[src/rtl/dma_read_sequencer.sv]
// Chunked DMA read sequencer: walks cfg_chunk_cnt chunks of cfg_chunk_len bytes
// starting at cfg_base_addr, stepping by cfg_stride, one DMA request at a time.
module dma_read_sequencer #(
  parameter int ADDR_W      = 32,
  parameter int LEN_W       = 26,
  parameter int CNT_W       = 16,
  parameter int TIMEOUT_CYC = 65535
) (
  input  logic              CLK,
  input  logic              RST,
  input  logic              start,
  input  logic              abort,
  input  logic [ADDR_W-1:0] cfg_base_addr,
  input  logic [LEN_W-1:0]  cfg_chunk_len,
  input  logic [ADDR_W-1:0] cfg_stride,
  input  logic [CNT_W-1:0]  cfg_chunk_cnt,
  input  logic              dma_idle,
  input  logic              dma_irq,
  output logic              dma_read_valid,
  output logic [ADDR_W-1:0] dma_sa_config,
  output logic [LEN_W-1:0]  dma_length_config,
  output logic              busy,
  output logic              done,
  output logic              error,
  output logic [CNT_W-1:0]  chunks_done
);

  localparam int TMO_W = (TIMEOUT_CYC < 2) ? 1 : $clog2(TIMEOUT_CYC + 1);
  localparam logic [TMO_W-1:0] TMO_LAST = TMO_W'(TIMEOUT_CYC - 1);

  typedef enum logic [2:0] {
    IDLE, WAIT_IDLE, ISSUE, WAIT_IRQ, NEXT, ERR
  } state_t;

  state_t            state_q;
  logic [ADDR_W-1:0] addr_q;
  logic [ADDR_W-1:0] stride_q;
  logic [LEN_W-1:0]  len_q;
  logic [CNT_W-1:0]  cnt_q;
  logic [CNT_W-1:0]  chunks_q;
  logic [TMO_W-1:0]  tmo_q;
  logic              irq_q;
  logic              valid_q;
  logic              busy_q;
  logic              done_q;
  logic              error_q;

  always_ff @(posedge CLK or posedge RST) begin
    if (RST) begin
      state_q  <= IDLE;
      addr_q   <= '0;
      stride_q <= '0;
      len_q    <= '0;
      cnt_q    <= '0;
      chunks_q <= '0;
      tmo_q    <= '0;
      irq_q    <= 1'b0;
      valid_q  <= 1'b0;
      busy_q   <= 1'b0;
      done_q   <= 1'b0;
      error_q  <= 1'b0;
    end else begin
      // irq history is kept in every state so a level that was already high
      // before the request went out never looks like a fresh completion
      irq_q   <= dma_irq;
      done_q  <= 1'b0;
      valid_q <= 1'b0;
      case (state_q)
        IDLE, ERR: begin
          if (start && !abort) begin
            addr_q   <= cfg_base_addr;
            stride_q <= cfg_stride;
            len_q    <= cfg_chunk_len;
            cnt_q    <= cfg_chunk_cnt;
            chunks_q <= '0;
            error_q  <= 1'b0;
            if (cfg_chunk_cnt == '0) begin
              state_q <= IDLE;
              done_q  <= 1'b1;
              busy_q  <= 1'b0;
            end else if (cfg_chunk_len == '0) begin
              state_q <= ERR;
              error_q <= 1'b1;
              busy_q  <= 1'b0;
            end else begin
              state_q <= WAIT_IDLE;
              busy_q  <= 1'b1;
            end
          end
        end
        default: begin
          if (abort) begin
            state_q <= IDLE;
            busy_q  <= 1'b0;
          end else begin
            case (state_q)
              WAIT_IDLE: begin
                if (dma_idle) begin
                  state_q <= ISSUE;
                  valid_q <= 1'b1;
                end
              end
              ISSUE: begin
                state_q <= WAIT_IRQ;
                tmo_q   <= '0;
              end
              WAIT_IRQ: begin
                if (dma_irq && !irq_q) begin
                  state_q <= NEXT;
                end else if (tmo_q == TMO_LAST) begin
                  state_q <= ERR;
                  error_q <= 1'b1;
                  busy_q  <= 1'b0;
                end else begin
                  tmo_q <= tmo_q + TMO_W'(1);
                end
              end
              NEXT: begin
                chunks_q <= chunks_q + CNT_W'(1);
                addr_q   <= addr_q + stride_q;
                if ((chunks_q + CNT_W'(1)) == cnt_q) begin
                  state_q <= IDLE;
                  done_q  <= 1'b1;
                  busy_q  <= 1'b0;
                end else begin
                  state_q <= WAIT_IDLE;
                end
              end
              default: begin
                state_q <= IDLE;
                busy_q  <= 1'b0;
              end
            endcase
          end
        end
      endcase
    end
  end

  assign dma_read_valid    = valid_q;
  assign dma_sa_config     = addr_q;
  assign dma_length_config = len_q;
  assign busy              = busy_q;
  assign done              = done_q;
  assign error             = error_q;
  assign chunks_done       = chunks_q;

endmodule

[config.mk]
export PLATFORM = asap7
export DESIGN_NAME = dma_read_sequencer
export DESIGN_NICKNAME = d
export VERILOG_FILES = /design/src/rtl/dma_read_sequencer.sv
export SDC_FILE = /design/constraint.sdc
export NUM_CORES = 1
export LEC_CHECK = 0
export ABC_AREA = 1
export BUFFER_PORTS_ARGS = -buffer_cell BUFx2_ASAP7_75t_R
export CAP_MARGIN = 40
export CORE_UTILIZATION = 40
export CORNER = TC
export DETAILED_ROUTE_END_ITERATION = 8
export SLEW_MARGIN = 0
export SYNTH_ARGS = -nofsm -noshare
export SYNTH_HDL_FRONTEND = slang
export SYNTH_SLANG_ARGS = --single-unit
[constraint.sdc]
# times in ps, capacitances in fF
create_clock -name CLK -period 1244 [get_ports CLK]
set_input_delay 124.4 -clock CLK [delete_from_list [all_inputs] [get_ports CLK]]
set_output_delay 124.4 -clock CLK [all_outputs]
set_load 0.5 [all_outputs]
==> results of run 1 <==
[routing by layer]
metal  global-route usage, %  vias to the layer above  wire length (um)
M4                     2.306                      160               273
M3                     19.16                      622              1728
M2                     21.87                     6206              1371
M5                     3.216                        0               156
M1                         -                     4270                 -
M6                         0                        0                 0
M7                         0                        -                 0
[power groups by stage]
stage	logic [mW]	registers (mW)	clock network (mW)
after floorplan	0.546	0.251	0
final	0.633	0.257	0.132
after global placement	0.631	0.260	0
after CTS	0.636	0.257	0.134
after detailed placement	0.634	0.260	0
after global routing	0.667	0.261	0.138
[layout make-up]
class / instances / area (um^2)
fill: 2056 / 186.3
multi-input combinational: 796 / 81.43
sequential: 146 / 55.35
timing repair buffer: 194 / 14.45
inverter: 170 / 7.582
tie: 146 / 6.386
tap: 140 / 4.082
clock buffer: 18 / 3.572
clock inverter: 14 / 2.100
[flip-flops by register name (all words and copies together) (netlist names)]
signal,count
irq_q,1
error,1
cnt_q,16
state_q,3
dma_read_valid,1
dma_length_config,26
dma_sa_config,32
stride_q,32
busy,1
done,1
chunks_done,16
tmo_q,16
[per-stage QoR]
step / util (%) / area, um^2 / setup WS (ps)
2_1_floorplan: - / 153.7 / 724.2
3_3_place_gp: 46.76 / 169.0 / 599.3
3_5_place_dp: 46.85 / 169.3 / 589.2
4_1_cts: 48.42 / 174.9 / 585.6
5_1_grt: 48.42 / 174.9 / 557.5
6_report: 48.42 / 174.9 / 585.3
[logic make-up after synthesis]
group           Yosys count  share of synthesized area, %
xor+xnor                 65                         7.086
flops                   146                         37.57
buf+inv                 210                         7.145
compound gates          332                         23.27
other cells               1                       0.02969
fa+ha+maj                 2                        0.2276
simple gates            397                         24.68
[worst max-delay path, stage by stage, from the launching register on]
cell,delay [ps]
DFFASRHQNx1,79
INVx2,15
AND2x2,23
AO21x2,67
BUFx3,81
INVx2,123
AND3x2,71
NAND2x1,24
OR3x1,49
OR3x1,40
NAND2x1,13
AND3x1,26
[cell usage after synthesis (2+ instances only)]
| library cell | number |
|---|---|
| NOR2x1 | 124 |
| NOR2x2 | 6 |
| AND2x2 | 74 |
| AND3x1 | 69 |
| XOR2x2 | 59 |
| OR4x1 | 9 |
| OAI21x1 | 59 |
| BUFx3 | 4 |
| XNOR2x2 | 5 |
| OA22x2 | 5 |
| AO21x1 | 164 |
| INVx2 | 6 |
| AO32x1 | 16 |
| NOR3x1 | 2 |
| OR5x1 | 4 |
| OAI22x1 | 5 |
| DFFASRHQNx1 | 146 |
| AO22x1 | 4 |
| AOI22x1 | 6 |
| OR3x1 | 16 |
| INVx1 | 164 |
| NAND3x1 | 8 |
| OA21x2 | 25 |
| BUFx2 | 35 |
| NAND2x1 | 76 |
| AND2x4 | 2 |
| AOI21x1 | 44 |
| AND4x1 | 2 |
| NAND2x2 | 2 |
[path summary, 6_finish.rpt]
| kind | slack, ps | start | endpoint |
|---|---|---|---|
| max in group asynchronous | 952 | RST | chunks_done[1] |
| min in group asynchronous | 72 | RST | tmo_q[7] |
| min | 38 | dma_irq | irq_q |
| max | 585 | state_q[0] | tmo_q[7] |
| max reg2reg | 585 | state_q[0] | tmo_q[7] |
| min reg2reg | 63 | dma_sa_config[0] | dma_sa_config[0] |
==> run metrics, run 1 <==
via count about 11,000; library cells used by synthesis 41; ANT cells 0; most frequent cells in the layout BUFx2, AO21x1, INVx1; setup TNS 0 ps; P per Cell Area ~5800 nW/um^2; hold slack between 30 and 40 ps; Layout Nets 1,584; largest net degree at the start of global routing 85; root buffer cell BUFx4; fin cells about 1,600; post-synthesis cell area 147.3 um^2; first-pass GRT wire length 5.430 mm; Chip Width 21.19 um; HP Class input pin to flop; fin. max-slew vios 0; synthesis-stage register bit count 146; per-cell routed wire length 2.173 um; Syn-to-layout area delta 18.74%; Seq pwr share 25.2%; Routed WL 3.529 mm; sw frac 44.56%; Cells after DPL 1,592; Hold Crit Depth 1; relative slew slack 23.74%; CTS tree built; All-Layer GR Usage a little under a tenth; post-synthesis sequential area ratio 37.57%; 1st-pass router iterations 6; RSZ-0062 raised after global routing no; vias in the first global route 10,310; die area 449.1 um^2; Post-CTS Setup Bufs 0; CP endpoint kind flop; Fin Clk Skew 6.468 ps; Crit Path Category flop to flop; Synth Area per Inst 0.1278 um^2; clock power share between 10% and 20%; Sink Count between 100 and 150; R2R depth 11; Worst Max-Slew Pin Slew 244.0 ps; NetSw 0.4556 mW; I/O pin total 190; f_max around 1500 MHz; status completed; Initial Util 40.78%; crit path DAT 725 ps; Tot Pwr just over 1 mW; count of hold-fix buffers inserted at cts 0; core area about 360 um^2; max-cap check violation count 0; Initial DRC Count 199; Via density 6.932; number of CTS-inserted buffers 17; H-tree Lvls 4; startpoint types flop; top_reg_cell synth DFFASRHQNx1; count of final setup violators 0; final HPWL from detailed placement 2.714 mm; chip height about 21 um; Synth async-reset ratio 100.0%; drt drc 0; synth warn 1; fraction of layout cells with a size suffix above 1 28.10%; final hold viol count 0; worst-skew pair later-pin latency 88 ps; Max FO, Critical Path 48; commonest non-fill, non-tap cell in the layout BUFx2; GPL Wtd Cong 0.5762; Overflow after GRT 0; Peak VDD IR roughly 1700 uV; Routed Antenna Nets 0; Internal between 0.5 and 0.6 mW; synth top area cells DFFASRHQNx1, AO21x1, NOR2x1; combinational share of power 62.0%; FP Rows 70; Reg clk slew, reported paths 18 ps; minimum clock period 658.7 ps; port buffer count between 150 and 200; area leader, netlist DFFASRHQNx1; LEAKAGE 121.5 nW; worst-case clock buffer depth 2; post-synth top area share ~38%; Final period util 52.95%; Syn Inst Count between 1,000 and 1,500; Worst Path Required ~1300 ps; post-cts gate resize count 0
No activity file was read; power rests on OpenSTA's default activity.
==> inputs of run 2 (changes only) <==
==> constraint.sdc (replaced) <==
# times in ps, capacitances in fF
create_clock -name CLK -period 681 [get_ports CLK]
set_input_delay 68.1 -clock CLK [delete_from_list [all_inputs] [get_ports CLK]]
set_output_delay 68.1 -clock CLK [all_outputs]
set_load 0.5 [all_outputs]
==> run 2 against run 1 <==
Compared with the run above: critical path depth fell by 4; via count rose by 0.47%; fmax grew 46%; die area unchanged; clock skew grew 0.53 ps; setup slack worse by 360 ps; non-clock buffer count grew 46; count of clock-buffer cells in the layout is 6 higher; first-iteration DRC count up 6.5%; critical endpoint is now done; largest cell class unchanged; highest routed layer unchanged.
==> run metrics, run 2 (synthesis results as in run 1) <==
vias in the first global route roughly 10,000; startpoint types flop; NetSw 0.8254 mW; Peak VDD IR around 3200 uV; count of hold-fix buffers inserted at cts 33; I/O pin total 190; Worst Max-Slew Pin Slew 257.3 ps; fraction of layout cells with a size suffix above 1 30.26%; Via density 6.773; Worst path most repeated cell INVx2; commonest non-fill, non-tap cell in the layout BUFx2; Reg clk slew, reported paths roughly 16 ps; worst-case clock buffer depth 2; GPL Wtd Cong between 0.5 and 0.6; root buffer cell BUFx4; most frequent cells in the layout BUFx2, AO21x1, INVx1; via count 11,310; hold path startpoint cfg_base_addr[25]; ANT cells 0; Seq. cell area 55.35 um^2; count of final setup violators 0; Largest stage delay, worst path 104 ps; H-tree Lvls 4; sw frac 43.62%; post-cts gate resize count 0; Crit path max-delay family simple AND/OR/NAND/NOR gates; Sink Count ~150; f_max 2213 MHz; Internal 1.067 mW; CP endpoint kind flop; fin. max-slew vios 0; worst path bufs/invs 2; max-cap check violation count 0; DR WL M3 1.714 mm; post-place setup slack 176.1 ps; die area 449.1 um^2; FP Rows 70; Finished Core Util just under 50%; Reg-to-Reg Start state_q[0]; Initial DRC Count 212; CTS tree built; final hold viol count 0; status completed; crit path cell chain INVx2, AND2x2, AO21x2, AND2x4, INVx2, OR5x1, OAI21x1; combinational share of power 61.8%; setup TNS 0 ps; clock power share 13.3%; Final period util 66.35%; Layout Nets 1,630; slowest cell on the critical path INVx2; drt drc 0; port buffer count 189; Post-CTS Setup Bufs 0; LEAKAGE 125.5 nW; chip height 21.19 um; HP Class input pin to flop; number of CTS-inserted buffers 17; Routed Antenna Nets 0; Syn-to-layout area delta 21.03%; M4 WL about 250 um; minimum clock period ~450 ps; Worst Path Required 747 ps; Max FO, Critical Path 61; Fin Clk Skew 7.001 ps; All-Layer GR Usage between 9 and 10%; largest net degree at the start of global routing 79; core area 361.3 um^2; WL M2 ~1.4 mm; Initial Util roughly two fifths; Seq pwr share ~25%; 1st-pass router iterations 4; Chip Width 21.19 um; Tot Pwr 1.892 mW; setup ws final 229.2 ps; crit path DAT 518 ps; first-pass GRT wire length between 5 and 6 mm; P per Cell Area ~11,000 nW/um^2; per-cell routed wire length around 2.1 um; Crit Path Category flop to flop; relative slew slack ~20%; worst-skew pair later-pin latency between 80 and 90 ps; RSZ-0062 raised after global routing no; Routed WL 3.556 mm; Overflow after GRT 0; Fillers roughly 2,100; r2r setup slk 229 ps; area of the multi-input gates 81.43 um^2; final HPWL from detailed placement ~2.7 mm; crit path from state_q[0]
run 2: tightest hold or removal path: cells and delay by family:
family / cells / cell delay, ps
AOI/OAI and AO/OA: 2 / 22
buffers and inverters: 1 / 16
run 2: worst paths after layout:
path | to | cells past startpoint
setup / recovery | done | 7
hold / removal | dma_sa_config[25] | 3
setup reg to reg | done | 7
hold reg to reg | error | 1
max in group asynchronous | dma_length_config[22] | 4
min in group asynchronous | tmo_q[6] | 3
run 2: layout make-up:
class | count | area share, %
Multi-Input combinational cell | 796 | 45.67
Sequential cell | 146 | 31.04
Timing Repair Buffer | 240 | 10.09
Inverter | 170 | 4.252
Tie cell | 146 | 3.581
Clock buffer | 24 | 2.543
Tap cell | 140 | 2.289
Clock inverter | 8 | 0.5397
run 2: power by group through the flow:
stage	Combinational [mW]	Sequential (mW)	Clock (mW)
after detailed placement	1.17	0.475	0
after global placement	1.16	0.474	0
final	1.17	0.470	0.252
after CTS	1.18	0.470	0.255
after global routing	1.23	0.477	0.264
after floorplan	0.997	0.459	0
run 2: stage by stage:
step           hold WS, ps  cells  cell area [um^2]
6_report             5.403   1670             178.3
5_1_grt             0.2566   1670             178.3
4_1_cts             0.6052   1658             177.4
3_5_place_dp         58.10   1593             169.5
3_3_place_gp         58.84   1592             169.1
2_1_floorplan        56.56   1298             153.7
run 2: layer usage:
layer | vias to the layer above | track usage (%) | part of all wire (%)
M2 | 6209 | 22.44 | 40
M4 | 174 | 2.255 | 6.9
M1 | 4363 | - | -
M5 | 0 | 3.664 | 5.0
M6 | 0 | 0 | 0
M7 | - | 0 | 0
M3 | 565 | 18.76 | 48
==> inputs of run 3 (changes only) <==
--- a/config.mk
+++ b/config.mk
@@ -5,7 +5,7 @@
 export SDC_FILE = /design/constraint.sdc
 export NUM_CORES = 1
 export LEC_CHECK = 0
-export ABC_AREA = 1
+export ABC_AREA = 0
 export BUFFER_PORTS_ARGS = -buffer_cell BUFx2_ASAP7_75t_R
 export CAP_MARGIN = 40
 export CORE_UTILIZATION = 40
==> constraint.sdc (replaced) <==
# times in ps, capacitances in fF
create_clock -name CLK -period 380 [get_ports CLK]
set_input_delay 38 -clock CLK [delete_from_list [all_inputs] [get_ports CLK]]
set_output_delay 38 -clock CLK [all_outputs]
set_load 0.5 [all_outputs]
==> run 3 against run 2 <==
Compared with the run above: the flow now finishes with violations (negative setup slack); cell count is 15% higher; critical path type unchanged; register-to-register slack worse by 260 ps; core utilization is 5.9 points higher.
==> run metrics, run 3 <==
status complete, but fails checks; failing checks negative setup slack; most frequent cells in the layout BUFx2, DFFASRHQNx1, TIEHIx1; Synth Area per Inst 0.1344 um^2; Tot Pwr 4.137 mW; post-synthesis cell area 149.4 um^2; worst-skew pair later-pin latency 94 ps; post-synthesis sequential area ratio roughly 37%; post-synth top area share 37.04%; Initial DRC Count roughly 270; relative slew slack 35.82%; HP Class input pin to asynchronous set/reset pin; ANT cells 0; die area 454.8 um^2; Fillers 1,983; Crit Path Category flop to flop; f_max 2452 MHz; number of CTS-inserted buffers 17; Chip Width 21.33 um; CTS tree built; max-cap check violation count 0; Worst Path Required 446 ps; synth top area cells DFFASRHQNx1, OA21x2, AO21x1; Fin Clk Skew between 10 and 15 ps; vias in the first global route about 12,000; root buffer cell BUFx4; Synth async-reset ratio 100.0%; per-cell routed wire length about 2.0 um; synth warn 1; final hold viol count 0; chip height 21.33 um; Layout Nets 1,874; top_reg_cell synth DFFASRHQNx1; largest net degree at the start of global routing 118; All-Layer GR Usage 10.15%; Overflow after GRT 0; final HPWL from detailed placement between 2 and 3 mm; minimum clock period 407.8 ps; Initial Util around 40%; Routed Antenna Nets 0; setup ws final -27.76 ps; Syn Inst Count 1,112; Routed WL 3.908 mm; Via density 6.767; library cells used by synthesis 38; I/O pin total 190; GPL Wtd Cong 0.5761; FP Rows approximately 70; fin. max-slew vios 0; Syn-to-layout area delta 36.56%; Final period util 107.3%; startpoint types flop; H-tree Lvls 4; via count 12,970; RSZ-0062 raised after global routing yes; count of final setup violators 17; core area 369.6 um^2; Worst Max-Slew Pin Slew just over 200 ps; Commonest cells post-synth DFFASRHQNx1, INVx1, OA21x2, AO21x1; LEAKAGE 157.1 nW; 1st-pass router iterations 4; synthesis-stage register bit count 146; Max FO, Critical Path 4; area leader, netlist DFFASRHQNx1; Sink Count between 100 and 150; top-count cell post-synth DFFASRHQNx1; P per Cell Area 20,280 nW/um^2; commonest non-fill, non-tap cell in the layout BUFx2; port buffer count 189; crit path DAT about 470 ps; CP endpoint kind flop; Reg clk slew, reported paths 18 ps; Peak VDD IR 5084 uV; worst-case clock buffer depth 2; drt drc 0; setup TNS -185.6 ps; fraction of layout cells with a size suffix above 1 52.82%; first-pass GRT wire length 5.960 mm
==> run 3: kinds of logic (layout without fill, tap and decap cells) <==
logic type / Yosys count / in the layout / share of synthesized area, %
other: 1 / 146 / 0.02928
DFF: 146 / 146 / 37.04
AOI/OAI and AO/OA: 323 / 323 / 23.13
and+or+nand+nor: 322 / 322 / 19.86
adders and majority gates: 34 / 34 / 3.035
xor gates and xnor gates: 89 / 89 / 9.583
buffers and inverters: 197 / 714 / 7.319
==> run 3: metrics by stage <==
step / cell area (um^2) / cells / setup slack [ps] / hold WS, ps / util, %
2_1_floorplan: 155.9 / 1257 / -18.96 / 27.62 / -
3_3_place_gp: 178.4 / 1618 / -25.05 / 47.26 / 48.28
3_5_place_dp: 178.4 / 1618 / -30.85 / 46.96 / 48.28
4_1_cts: 199.5 / 1856 / -22.91 / 0.1187 / 53.99
5_1_grt: 204.0 / 1916 / -42.77 / -0.9311 / 55.21
6_report: 204.0 / 1916 / -27.76 / 0.6980 / 55.21
==> run 3: worst max-delay path: stages, from the launching register on <==
cell	delay [ps]
DFFASRHQNx1	62
NOR2x1	19
FAx1	34
MAJx2	34
OA221x2	25
NOR3x1	19
AO211x2	34
AOI21x1	25
BUFx3	25
NOR3x1	12
OR5x1	45
AO32x1	35
AOI22x1	15
==> run 3: path summary, 6_finish.rpt <==
path / start / to / slack, ps / cells after the start
worst max-delay path: stride_q[0] / dma_sa_config[24] / -28 / 12
worst min-delay path: RST / irq_q / 0.7 / 4
worst max register to register: stride_q[0] / dma_sa_config[24] / -28 / 12
worst min register to register: tmo_q[5] / tmo_q[5] / 69 / 2
max in group asynchronous: RST / cnt_q[2] / 262 / 5
min in group CLK: cfg_chunk_len[4] / dma_length_config[4] / 6 / 4
==> run 3: power breakdown <==
part           leakage, nW  switching [mW]  total [mW]  internal (mW)
Combinational          124            1.26        2.78           1.52
Sequential            25.7           0.191       0.917          0.725
Clock                 7.32           0.205       0.440          0.235
Total                  157            1.66        4.14           2.48
==> run 3: repair_timing <==
action	CTS	global route
hold buffers	198	56
gates resized for setup	4	1
cloned	0	0
pin swaps	34	25
hold endpoints to repair	163	56
setup endpoints to repair	14	22
setup buffers	8	4
==> run 3: final cells by class <==
class	instances	area, um^2	area share, %
Sequential cell	146	55.35	27.13
Tap cell	142	4.141	2.030
Timing Repair Buffer	559	43.49	21.32
Clock inverter	11	1.735	0.8504
Multi-Input combinational cell	768	83.44	40.90
Inverter	123	5.453	2.673
Clock buffer	21	4.024	1.972
Tie cell	146	6.386	3.130
==> run 3: layer usage <==
layer / up-vias / part of all wire, % / wire (um) / track usage, %
M4: 109 / 9.4 / 369 / 3.138
M1: 4927 / - / - / -
M3: 746 / 50 / 1960 / 20.78
M5: 0 / 2.8 / 108 / 2.557
M6: 0 / 0 / 0 / 0
M7: - / 0 / 0 / 0
M2: 7183 / 38 / 1469 / 23.12
